===== config.mk =====
export PLATFORM = asap7
export DESIGN_NAME = stage_mux
export DESIGN_NICKNAME = d
export VERILOG_FILES = /design/src/rtl/stage_mux.sv
export SDC_FILE = /design/constraint.sdc
export NUM_CORES = 1
export LEC_CHECK = 0
export BUFFER_PORTS_ARGS = -buffer_cell BUFx4_ASAP7_75t_R
export CORE_ASPECT_RATIO = 1.1
export CORE_MARGIN = 1
export CORE_UTILIZATION = 33
export CORNER = TC
export DETAILED_ROUTE_END_ITERATION = 10
export PLACE_DENSITY = 0.59
export SYNTH_ARGS = -nofsm -noshare
export SYNTH_HDL_FRONTEND = slang
export SYNTH_SLANG_ARGS = --single-unit
export TNS_END_PERCENT = 5

===== constraint.sdc =====
# times in ps, capacitances in fF
create_clock -name clk_i -period 330 [get_ports clk_i]
set_input_delay 66 -clock clk_i [delete_from_list [all_inputs] [get_ports clk_i]]
set_output_delay 66 -clock clk_i [all_outputs]
set_load 2 [all_outputs]

===== src/rtl/stage_mux.sv =====
// Purpose: selects one of N packed data channels and registers it behind a two-entry (OUT + SKID) valid/ready stage.
// Latency: 1 cycle from input acceptance to data_o when OUT is empty or draining.
// Backpressure: ready_o is registered (NOT skid-valid) and never depends combinationally on ready_i or valid_i.
module stage_mux #(
    parameter int WIDTH = 32,
    parameter int N     = 4,
    localparam int SEL_W = (N <= 2) ? 1 : $clog2(N)
) (
    input  logic               clk_i,
    input  logic               rst_i,
    input  logic               flush_i,
    input  logic               valid_i,
    output logic               ready_o,
    input  logic [SEL_W-1:0]   sel_i,
    input  logic [N*WIDTH-1:0] data_i,
    output logic               valid_o,
    input  logic               ready_i,
    output logic [WIDTH-1:0]   data_o,
    output logic               err_o
);

    // Occupancy of the stage: OUT only, or OUT plus SKID.
    typedef enum logic [1:0] {
        EMPTY = 2'd0,
        ONE   = 2'd1,
        FULL  = 2'd2
    } state_t;

    state_t             state;
    state_t             state_nxt;
    logic [WIDTH-1:0]   out_dat;
    logic               out_err;
    logic [WIDTH-1:0]   skid_dat;
    logic               skid_err;
    logic [WIDTH-1:0]   cap_dat;
    logic               cap_err;
    logic               in_xfer;

    // Only a FULL stage refuses beats; reset also holds ready low while asserted.
    assign ready_o = (state != FULL) && !rst_i;
    assign in_xfer = valid_i && ready_o;
    assign valid_o = (state != EMPTY);
    assign data_o  = out_dat;
    assign err_o   = out_err;

    // Channel select: an out-of-range select yields zero data tagged as an error.
    always_comb begin
        cap_dat = '0;
        cap_err = (int'(sel_i) >= N);
        for (int k = 0; k < N; k++) begin
            if (sel_i == SEL_W'(k)) begin
                cap_dat = data_i[k*WIDTH +: WIDTH];
            end
        end
    end

    // Occupancy next-state: flush empties everything, otherwise follow the transfers.
    always_comb begin
        state_nxt = state;
        if (flush_i) begin
            state_nxt = EMPTY;
        end else begin
            case (state)
                EMPTY: if (in_xfer) state_nxt = ONE;
                ONE: begin
                    if (ready_i && !in_xfer) state_nxt = EMPTY;
                    else if (!ready_i && in_xfer) state_nxt = FULL;
                end
                FULL: if (ready_i) state_nxt = ONE;
                default: state_nxt = EMPTY;
            endcase
        end
    end

    // Occupancy state register.
    always_ff @(posedge clk_i) begin
        if (rst_i) state <= EMPTY;
        else       state <= state_nxt;
    end

    // Data/err payload: load OUT when it is empty or draining, park in SKID otherwise.
    always_ff @(posedge clk_i) begin
        if (rst_i) begin
            out_dat  <= '0;
            out_err  <= 1'b0;
            skid_dat <= '0;
            skid_err <= 1'b0;
        end else if (flush_i) begin
            out_err  <= 1'b0;
            skid_err <= 1'b0;
        end else begin
            case (state)
                EMPTY: begin
                    if (in_xfer) begin
                        out_dat <= cap_dat;
                        out_err <= cap_err;
                    end
                end
                ONE: begin
                    if (in_xfer && ready_i) begin
                        out_dat <= cap_dat;
                        out_err <= cap_err;
                    end else if (in_xfer) begin
                        skid_dat <= cap_dat;
                        skid_err <= cap_err;
                    end
                end
                FULL: begin
                    if (ready_i) begin
                        out_dat <= skid_dat;
                        out_err <= skid_err;
                    end
                end
                default: ;
            endcase
        end
    end

endmodule


==> After elaboration in Yosys (flattened, before gate mapping) <==
Index checks and enable logic that the tools add are counted.
W data, S select, Z words.
{ "op_classes": {"eq_ne": 10, "n_mux": 17, "bitwise_logic": 2, "n_reduce_logical": 17} }
{ "op_table": {"columns": ["op", "n"], "rows": [
  ["$mux W32", 7],
  ["$pmux W32 S3", 1],
  ["$mux W2", 4],
  ["$ne A2 B2 Y1 const B", 4],
  ["$reduce_and A4 Y1", 2],
  ["$eq A2 B2 Y1 const B", 3],
  ["$pmux W2 S3", 1],
  ["$logic_and A1 B1 Y1", 5],
  ["$reduce_and A5 Y1", 1],
  ["$eq A2 B1 Y1 const B", 2],
  ["$logic_not A2 Y1", 2],
  ["$logic_not A1 Y1", 3],
  ["$mux W1", 3],
  ["$ne A3 B3 Y1 const B", 1],
  ["$pmux W1 S3", 1],
  ["$reduce_and A3 Y1", 1],
  ["$reduce_bool A3 Y1", 1],
  ["$not A1 Y1", 2],
  ["$reduce_bool A2 Y1", 1],
  ["$reduce_or A2 Y1", 1]
]} }
{ "word_totals": {"register_bits": 67, "output_inout_bits": 35, "word_cells": 50} }

==> Depth between registers and ports, before layout <==
Gate-level depths: netlist of the first run.
{ "logic_depth": {"depth_word": 7, "ltp_mapped": 7} }

==> Least setup slack after synthesis of the first run <==
OpenSTA, ideal clock, no wires.
{ "synth_path": {"path_kind": "register to output", "from": "reg state[0]", "to": "out ready_o", "t_arrival_ps": 181.9, "path_slack_ps": 82.1, "path_stages_with_launch": 5, "n_path_buf": 2, "cell_sequence": "DFFHQNx1 -> BUFx2 -> NAND2x1 -> BUFx2 -> AND2x2"} }
{ "synth_between": {"elab_chain_len": 2} }
{ "synth_lines": {"columns": ["item", "line", "text"], "rows": [
  ["start: declaration", "29", "state_t state;"],
  ["start signal: assignment", "78", "else state <= state_nxt;"],
  ["$ne A2 B2 Y1", "40", "assign ready_o = (state != FULL) && !rst_i;"],
  ["$logic_and A1 B1 Y1", "40", null],
  ["end: declaration", "13", "output logic ready_o,"]
]} }
Every way passes these cells.

==> Final worst setup path of the first run <==
Ends and elaborated chain as after synthesis.

==> impl_metrics.py, run 1 <==
metrics = {
    "status": {
        "status": "complete, no violations",
    },
    "setup_path": {
        "crit_start": "state[0]$_SDFFE_PP0P_",
        "start_kind": "flip-flop",
        "rrSetupSlack_ps": 37,
        "worst-endpoint-arrival_ps": 253,
        "critPathRequiredTime_ps": 264,
        "worstSetupPathType": "flip-flop to output pin",
        "crit_fanout": 19,
        "end_kind": "output pin",
        "r2r_start": "state[0]$_SDFFE_PP0P_",
        "rr_endpoint": "data_o[28]$_SDFFE_PP0P_",
        "r2r_cells": 5,
    },
    "global_route": {
        "grtUsagem3": 0.1580,
        "overflow": 0,
        "grt-busiest-layer": "M2",
        "m4_usage": 0.02427,
        "grt_max_degree": 65,
        "grt_pass1_wl_um": 2805,
        "grtUsageTotal": 0.07737,
        "m2_usage": 0.1582,
        "first_global_vias": 5963,
    },
    "cells_and_area": {
        "fin_nets": 877,
        "mostFrequentLayoutCell": "BUFx4",
        "layout.cells.most_common_list": "177 x BUFx4, 99 x INVx1, 99 x NAND2x1, 65 x DFFHQNx1, 64 x OA211x2",
        "areaGrowthSynthToFinish_pct": 27.28,
        "utilization": 0.4286,
        "n_antenna_cell": 0,
        "drive_above_1_share": 0.4591,
    },
    "timing": {
        "worst_pin_slew_ps": 151.1,
        "min_period_ps": 319.2,
        "max_slew_margin": 0.5278,
        "finalCritPeriodShare": 0.9673,
        "rsz0062_at_grt": "false",
        "maxSlewViolCount": 0,
        "setup_tns_ps": 0,
        "hold_viol_final": 0,
        "setup_viol": 0,
        "skew_ps": 3.382,
        "max_freq_mhz": 3133,
    },
    "hold_path": {
        "whs_path_depth": 3,
        "min_path_type": "input pin to flip-flop",
        "hold_start": "ready_i",
        "min_to": "state[1]$_SDFFE_PP0P_",
    },
    "drt": {
        "drc_errors": 0,
        "totalWireLength_um": 1778,
        "wl_per_cell_um": 2.075,
        "via_per_inst": 6.865,
        "firstDrtPassIters": 4,
        "via_count": 5883,
        "detail-route-antenna-nets": 0,
        "drt_iter0_markers": 150,
    },
    "power": {
        "power_frac_comb": 0.301,
        "seqPwrFrac": 0.399,
        "sw_frac_of_total": 0.2748,
        "leakagePower_nw": 80.01,
        "p_clk_frac": 0.301,
        "power_density_nw_per_um2": 7103,
        "power.switching_mw": 0.1762,
        "total_power_mw": 0.6412,
        "p_int_mw": 0.4650,
        "vdd_drop_max_mv": 1.678,
    },
    "die": {
        "dieArea_sq_um": 277.6,
        "initial_utilization": 0.3367,
        "coreArea_sq_um": 210.7,
        "die_w_um": 15.98,
        "die_y_um": 17.38,
        "row_count": 56,
        "pin_count": 170,
    },
    "synthesis": {
        "yosysTopAreaCell": "DFFHQNx1",
        "synth_xor_area_frac": 0,
        "synth_comb_area_leader": "compound AO/OA/AOI/OAI gates",
        "netlist_instances": 599,
        "synthDistinctLibCells": 26,
        "ys_seq_area_frac": 0.2713,
        "synth_compound_area_frac": 0.3739,
        "synth_simple_gate_area_frac": 0.2156,
        "synthAdderAreaFrac": 0,
        "syn_avg_cell_area_sq_um": 0.1184,
        "yosys_warnings": 1,
        "synth_nets": 734,
        "synth.top_cell.area_share": 0.2713,
        "synth-seq-cells": 66,
        "syn-cell-area_sq_um": 70.93,
        "synth.area.top_cells": "DFFHQNx1 27%, NAND2x1 12%, OA211x2 11%",
    },
    "clock_tree": {
        "clk_latency_ps": 62,
        "numCtsBuffers": 9,
        "tritoncts": "built",
        "htree_levels": 3,
        "clock_sinks": 66,
        "clk_pin_slew_ps": 22,
        "cts-root-buf": "BUFx4",
        "cts_max_path_buffers": 2,
    },
    "place": {
        "port_buffers": 168,
        "gp_congestion": 0.5459,
        "dp_hpwl_um": 1354,
    },
    "run": {
        "max_cap_violations": 0,
    },
}
sequential cells by signal, indices dropped and copies added (netlist names):
name and flops:
state 2, skid_dat 32, data_o 32
worst max-delay path, stage by stage (launching register included):
cell      delay, ps
DFFHQNx1         70
BUFx3            44
NAND2x1          25
AND2x2           25
BUFx4            25
per-stage QoR:
stage	std cells	hold WS, ps	worst slack [ps]	instance area, sq um
2_1_floorplan	599	70.94	82.08	70.93
3_3_place_gp	842	73.41	37.23	88.25
3_5_place_dp	842	73.33	31.55	88.25
4_1_cts	856	37.83	0.1582	90.18
5_1_grt	857	34.39	0.9744	90.28
6_report	857	39.20	10.79	90.28
what timing repair did:
item,in CTS,in global routing
hold buffers,0,0
setup buffers,0,1
resized for setup,1,1
setup endpoints to repair,1,1
endpoints found under the hold margin,0,0
worst max path at each step:
| stage | to | cells past startpoint |
|---|---|---|
| floorplan | ready_o | 4 |
| global placement | data_o[5]$_SDFFE_PP0P_ | 5 |
| detailed placement | data_o[1]$_SDFFE_PP0P_ | 5 |
| CTS | ready_o | 4 |
| global route | ready_o | 4 |
| finish | ready_o | 4 |
kinds of logic (layout without fill, tap and decap cells):
logic type | Yosys count | after routing
other | 1 | 1
buffers and inverters | 160 | 306
and+or+nand+nor | 173 | 173
AOI/OAI and AO/OA | 199 | 199
DFF | 66 | 66
Yosys cell counts:
cell type and n:
AND3x1 34, AOI221x1 32, BUFx6f 6, AO221x1 32
NAND2x2 1, AND4x2 1, NAND2x1 99, OA211x2 64
OR5x1 1, BUFx3 4, OA31x2 1, OR4x1 1
INVx2 1, AND2x2 33, OAI21x1 3, AO21x1 1
INVx1 100, AOI21x1 32, BUFx2 45, INVx5 1
OR3x1 1, OA21x2 34, AND4x1 2, TIELOx1 1
BUFx12f 3, DFFHQNx1 66
layer usage:
layer / wire, um / share of wire
M4: 139 / 0.078
M6: 0 / 0
M2: 668 / 0.38
M5: 122 / 0.069
M3: 847 / 0.48
M7: 0 / 0
power groups by stage:
stage | Sequential [mW] | Combinational (mW) | Clock [mW]
floorplan | 0.264 | 0.124 | 0
global placement | 0.265 | 0.192 | 0
detailed placement | 0.265 | 0.194 | 0
CTS | 0.256 | 0.194 | 0.194
global route | 0.256 | 0.203 | 0.201
finish | 0.256 | 0.193 | 0.193
layout make-up:
type,instances,area (sq um)
tie cells,1,0.04374
flip-flops and latches,66,19.26
inverters,102,4.564
multi-input cells,372,41.82
clock buffers,14,1.910
well taps,112,3.266
fillers,1090,120.4
repair buffers,190,19.42
Power figures use the tool's default switching activity.
==> inputs of run 2 (changes only) <==
- PLACE_DENSITY: 0.59 -> unset
==> impl_metrics.py, run 2 (synthesis gave the netlist of run 1 again) <==
metrics = {
    "status": {
        "status": "complete, no violations",
    },
    "setup_path": {
        "crit_fanout": 15,
        "endpoint": "valid_o",
        "cp_slowest_stage_delay_ps": 75,
        "crit_start": "state[0]$_SDFFE_PP0P_",
        "critPathSlowestCell": "DFFHQNx1",
        "worstSetupPathType": "flip-flop to output pin",
        "end_kind": "output pin",
        "r2r_cells": 5,
        "path_cells": "BUFx3, NAND2x1, BUFx4",
        "rrSetupSlack_ps": 33,
        "r2r_start": "state[1]$_SDFFE_PP0P_",
        "start_kind": "flip-flop",
        "worst-endpoint-arrival_ps": 235,
        "rr_endpoint": "skid_dat[30]$_SDFFE_PP0P_",
        "critPathRequiredTime_ps": 264,
    },
    "clock_tree": {
        "cts-root-buf": "BUFx4",
        "htree_levels": 3,
        "cts_max_path_buffers": 2,
        "clk_pin_slew_ps": 21,
        "cts_resized": 0,
        "ctsHoldBuffers": 0,
        "post-cts-setup-buffer-count": 0,
        "numCtsBuffers": 9,
        "clk_latency_ps": 61,
        "tritoncts": "built",
        "clock_sinks": 66,
    },
    "die": {
        "die_w_um": 15.98,
        "dieArea_sq_um": 277.6,
        "pin_count": 170,
        "die_y_um": 17.38,
        "coreArea_sq_um": 210.7,
        "initial_utilization": 0.3367,
        "row_count": 56,
    },
    "timing": {
        "setup_viol": 0,
        "max_freq_mhz": 3320,
        "max_slew_margin": 0.5998,
        "maxSlewViolCount": 0,
        "finalCritPeriodShare": 0.9128,
        "min_period_ps": 301.2,
        "setup_tns_ps": 0,
        "skew_ps": 3.238,
        "worst_pin_slew_ps": 128.1,
        "hold_viol_final": 0,
        "rsz0062_at_grt": "false",
    },
    "global_route": {
        "grt_max_degree": 65,
        "overflow": 0,
        "first_global_vias": 5960,
        "grtUsageTotal": 0.07972,
        "grt_pass1_wl_um": 2877,
    },
    "hold_path": {
        "whs_path_depth": 3,
        "min_path_type": "input pin to flip-flop",
    },
    "run": {
        "max_cap_violations": 0,
    },
    "drt": {
        "via_per_inst": 6.988,
        "via_count": 5954,
        "firstDrtPassIters": 4,
        "wl_per_cell_um": 2.141,
        "drc_errors": 0,
        "totalWireLength_um": 1824,
        "detail-route-antenna-nets": 0,
        "drt_iter0_markers": 146,
    },
    "cells_and_area": {
        "areaGrowthSynthToFinish_pct": 26.39,
        "n_antenna_cell": 0,
        "fin_nets": 872,
        "layoutNonFillerInstCount": 852,
        "stdcell_area_sq_um": 89.65,
        "drive_above_1_share": 0.4541,
        "mostFrequentLayoutCell": "BUFx4",
        "layout.cells.most_common_list": "177 x BUFx4, 99 x INVx1, 99 x NAND2x1, 66 x DFFHQNx1, 64 x OA211x2",
    },
    "power": {
        "leakagePower_nw": 79.00,
        "power_density_nw_per_um2": 6890,
        "vdd_drop_max_mv": 2.230,
    },
    "place": {
        "placed_area_sq_um": 88.02,
        "place_inst": 838,
        "port_buffers": 168,
        "dp_hpwl_um": 1317,
        "gp_congestion": 0.5431,
    },
}
==> run 2: changes by cell type in the layout (fill, tap and decap cells not counted) <==
cell,change
BUFx3,-6
BUFx10,+2
BUFx24,-1
BUFx4f,-1
DFFHQNx1,+1
DFFHQNx2,-1
INVx2,+1
==> run 2: layout make-up <==
type	instances	area, sq um
clock buffers	13	1.560
clock inverters	1	0.07290
fillers	1095	121.0
inverters	102	4.549
multi-input cells	372	41.82
flip-flops and latches	66	19.25
well taps	112	3.266
tie cells	1	0.04374
repair buffers	185	19.10
==> run 2: worst min path at each step <==
stage	start	endpoint	slack [ps]
floorplan	data_o[26]$_SDFFE_PP0P_	data_o[26]$_SDFFE_PP0P_	71
detailed placement	data_o[13]$_SDFFE_PP0P_	data_o[13]$_SDFFE_PP0P_	74
global route	ready_i	state[1]$_SDFFE_PP0P_	38
finish	ready_i	state[1]$_SDFFE_PP0P_	39
global placement	data_o[11]$_SDFFE_PP0P_	data_o[11]$_SDFFE_PP0P_	74
CTS	ready_i	state[1]$_SDFFE_PP0P_	37
==> run 2: per-stage QoR <==
stage	setup slack, ps	power [mW]	util	hold WS, ps
floorplan	82.08	0.3880	-	70.94
global placement	49.36	0.4576	0.4178	73.59
global route	18.65	0.6369	0.4256	38.12
CTS	26.57	0.6200	0.4256	37.43
detailed placement	43.71	0.4587	0.4178	73.62
finish	28.77	0.6177	0.4256	38.87
==> run 2: worst max-delay path: cells and delay by family, from the launching register on <==
kind	cells	cell delay (ps)
and+or+nand+nor	1	22
DFF	1	75
buffers and inverters	2	74
==> run 2: power by group <==
part / internal [mW] / total (mW) / switching (mW)
registers: 0.250 / 0.256 / 0.00594
clock network: 0.0865 / 0.170 / 0.0835
logic: 0.106 / 0.192 / 0.0855
==> run 2: metal layers <==
| layer | track usage | share of wire | vias to the layer above | wire length [um] |
|---|---|---|---|---|
| M4 | 0.02260 | 0.081 | 108 | 147 |
| M3 | 0.1553 | 0.46 | 360 | 846 |
| M5 | 0.03537 | 0.062 | 0 | 113 |
| M6 | 0 | 0 | 0 | 0 |
| M1 | - | - | 2350 | - |
| M7 | 0 | 0 | - | 0 |
| M2 | 0.1768 | 0.39 | 3136 | 717 |
==> inputs of run 3 (changes only) <==
- GPL_TIMING_DRIVEN: unset -> 0
==> impl_metrics.py, run 3 (synthesis gave the netlist of run 1 again) <==
metrics = {
    "drt": {
        "totalWireLength_um": 1983,
        "via_count": 6180,
        "via_per_inst": 6.905,
        "wl_per_cell_um": 2.216,
        "firstDrtPassIters": 4,
        "drc_errors": 0,
        "detail-route-antenna-nets": 0,
        "drt_iter0_markers": 137,
    },
    "global_route": {
        "grt_max_degree": 17,
        "overflow": 0,
        "first_global_vias": 6217,
        "grtUsageTotal": 0.08549,
        "m2_usage": 0.1850,
        "grtUsagem3": 0.1694,
        "grt-busiest-layer": "M2",
        "grt_pass1_wl_um": 3054,
        "m4_usage": 0.03097,
    },
    "clock_tree": {
        "clk_latency_ps": 62,
        "htree_levels": 3,
        "clock_sinks": 66,
        "cts-root-buf": "BUFx4",
        "clk_pin_slew_ps": 23,
        "tritoncts": "built",
        "cts_max_path_buffers": 2,
        "numCtsBuffers": 9,
    },
    "power": {
        "seqPwrFrac": 0.390,
        "power_frac_comb": 0.307,
        "power_density_nw_per_um2": 6994,
        "power.switching_mw": 0.1798,
        "leakagePower_nw": 85.32,
        "p_clk_frac": 0.303,
        "vdd_drop_max_mv": 2.119,
        "p_int_mw": 0.4739,
        "sw_frac_of_total": 0.2751,
    },
    "timing": {
        "skew_ps": 3.075,
        "max_freq_mhz": 3106,
        "max_slew_margin": 0.7823,
        "maxSlewViolCount": 0,
        "setup_tns_ps": 0,
        "worst_pin_slew_ps": 69.67,
        "min_period_ps": 322.0,
        "finalCritPeriodShare": 0.9757,
        "rsz0062_at_grt": "false",
        "setup_viol": 0,
        "hold_viol_final": 0,
    },
    "hold_path": {
        "min_path_type": "input pin to flip-flop",
    },
    "die": {
        "row_count": 56,
        "dieArea_sq_um": 277.6,
        "coreArea_sq_um": 210.7,
        "die_y_um": 17.38,
        "pin_count": 170,
        "initial_utilization": 0.3367,
        "die_w_um": 15.98,
    },
    "cells_and_area": {
        "areaGrowthSynthToFinish_pct": 31.78,
        "n_antenna_cell": 0,
        "drive_above_1_share": 0.4840,
        "layout.cells.most_common_list": "175 x BUFx4, 100 x INVx1, 98 x NAND2x1, 66 x DFFHQNx1, 64 x OA211x2",
        "mostFrequentLayoutCell": "BUFx4",
        "fin_nets": 914,
        "layoutNonFillerInstCount": 895,
        "nFillCells": 1124,
    },
    "place": {
        "dp_hpwl_um": 1574,
        "gp_congestion": 0.5633,
        "place_inst": 877,
        "port_buffers": 166,
    },
    "setup_path": {
        "critPathSlowestCell": "DFFHQNx1",
        "start_kind": "flip-flop",
        "cp_top_family": "buffers and inverters",
        "end_kind": "output pin",
        "worstSetupPathType": "flip-flop to output pin",
        "crit_fanout": 10,
        "crit_buf_inv": 3,
        "cp_slowest_stage_delay_ps": 65,
        "critPathRequiredTime_ps": 264,
        "worst-endpoint-arrival_ps": 256,
        "path_cells": "BUFx3, BUFx2, NAND2x1, BUFx4",
    },
    "status": {
        "status": "complete, no violations",
    },
    "run": {
        "max_cap_violations": 0,
    },
}
==> run 3: metal layers <==
layer | share of wire | wire [um]
M7 | 0 | 0
M6 | 0 | 0
M4 | 0.098 | 195
M3 | 0.47 | 938
M2 | 0.38 | 745
M5 | 0.052 | 103
==> run 3: cell type report <==
class                   instances  area, sq um  area share
plain buffers                  57        5.234     0.05600
clock buffers                  15        1.983     0.02121
inverters                     102        4.534     0.04851
multi-input cells             372        41.87      0.4480
flip-flops and latches         66        19.25      0.2059
well taps                     112        3.266     0.03494
tie cells                       1      0.04374   0.0004679
repair buffers                170        17.29      0.1850
==> run 3: path summary, 6_finish.rpt <==
kind / startpoint / to / slack (ps) / cells after the start
setup / recovery: state[0]$_SDFFE_PP0P_ / valid_o / 8 / 4
hold / removal: rst_i / data_o[27]$_SDFFE_PP0P_ / 22 / 2
setup reg to reg: state[1]$_SDFFE_PP0P_ / data_o[4]$_SDFFE_PP0P_ / 72 / 7
hold reg to reg: data_o[7]$_SDFFE_PP0P_ / data_o[7]$_SDFFE_PP0P_ / 74 / 2
==> run 3: worst reg2reg max path: cells and delay by family (launching register included) <==
family / cells / stage delay [ps]
compound gates: 2 / 61
simple gates: 1 / 27
flops: 1 / 55
buf+inv: 4 / 110
==> run 3: metrics by stage <==
step / setup WS, ps / instance area, sq um / util / hold WS (ps) / power [mW]
3_5_place_dp: 32.41 / 91.14 / 0.4327 / 73.89 / 0.4663
4_1_cts: 5.014 / 93.12 / 0.4421 / 19.89 / 0.6549
2_1_floorplan: 82.08 / 70.93 / - / 70.94 / 0.3880
6_report: 8.013 / 93.47 / 0.4437 / 22.14 / 0.6538
3_3_place_gp: 38.01 / 91.14 / 0.4327 / 73.32 / 0.4648
5_1_grt: 0.1411 / 93.47 / 0.4437 / 19.79 / 0.6721
==> run 3: what timing repair did <==
action,CTS,global route
gates resized for setup,2,0
hold buffers,0,0
hold endpoints to repair,0,0
endpoints found under the setup margin,1,1
pin swaps,0,1
setup buffers,0,4
==> run 3: power by group through the flow <==
stage	sequential, mW	combinational, mW	clock (mW)
finish	0.255	0.201	0.198
global route	0.256	0.210	0.206
floorplan	0.264	0.124	0
detailed placement	0.265	0.201	0
global placement	0.265	0.200	0
CTS	0.255	0.202	0.198
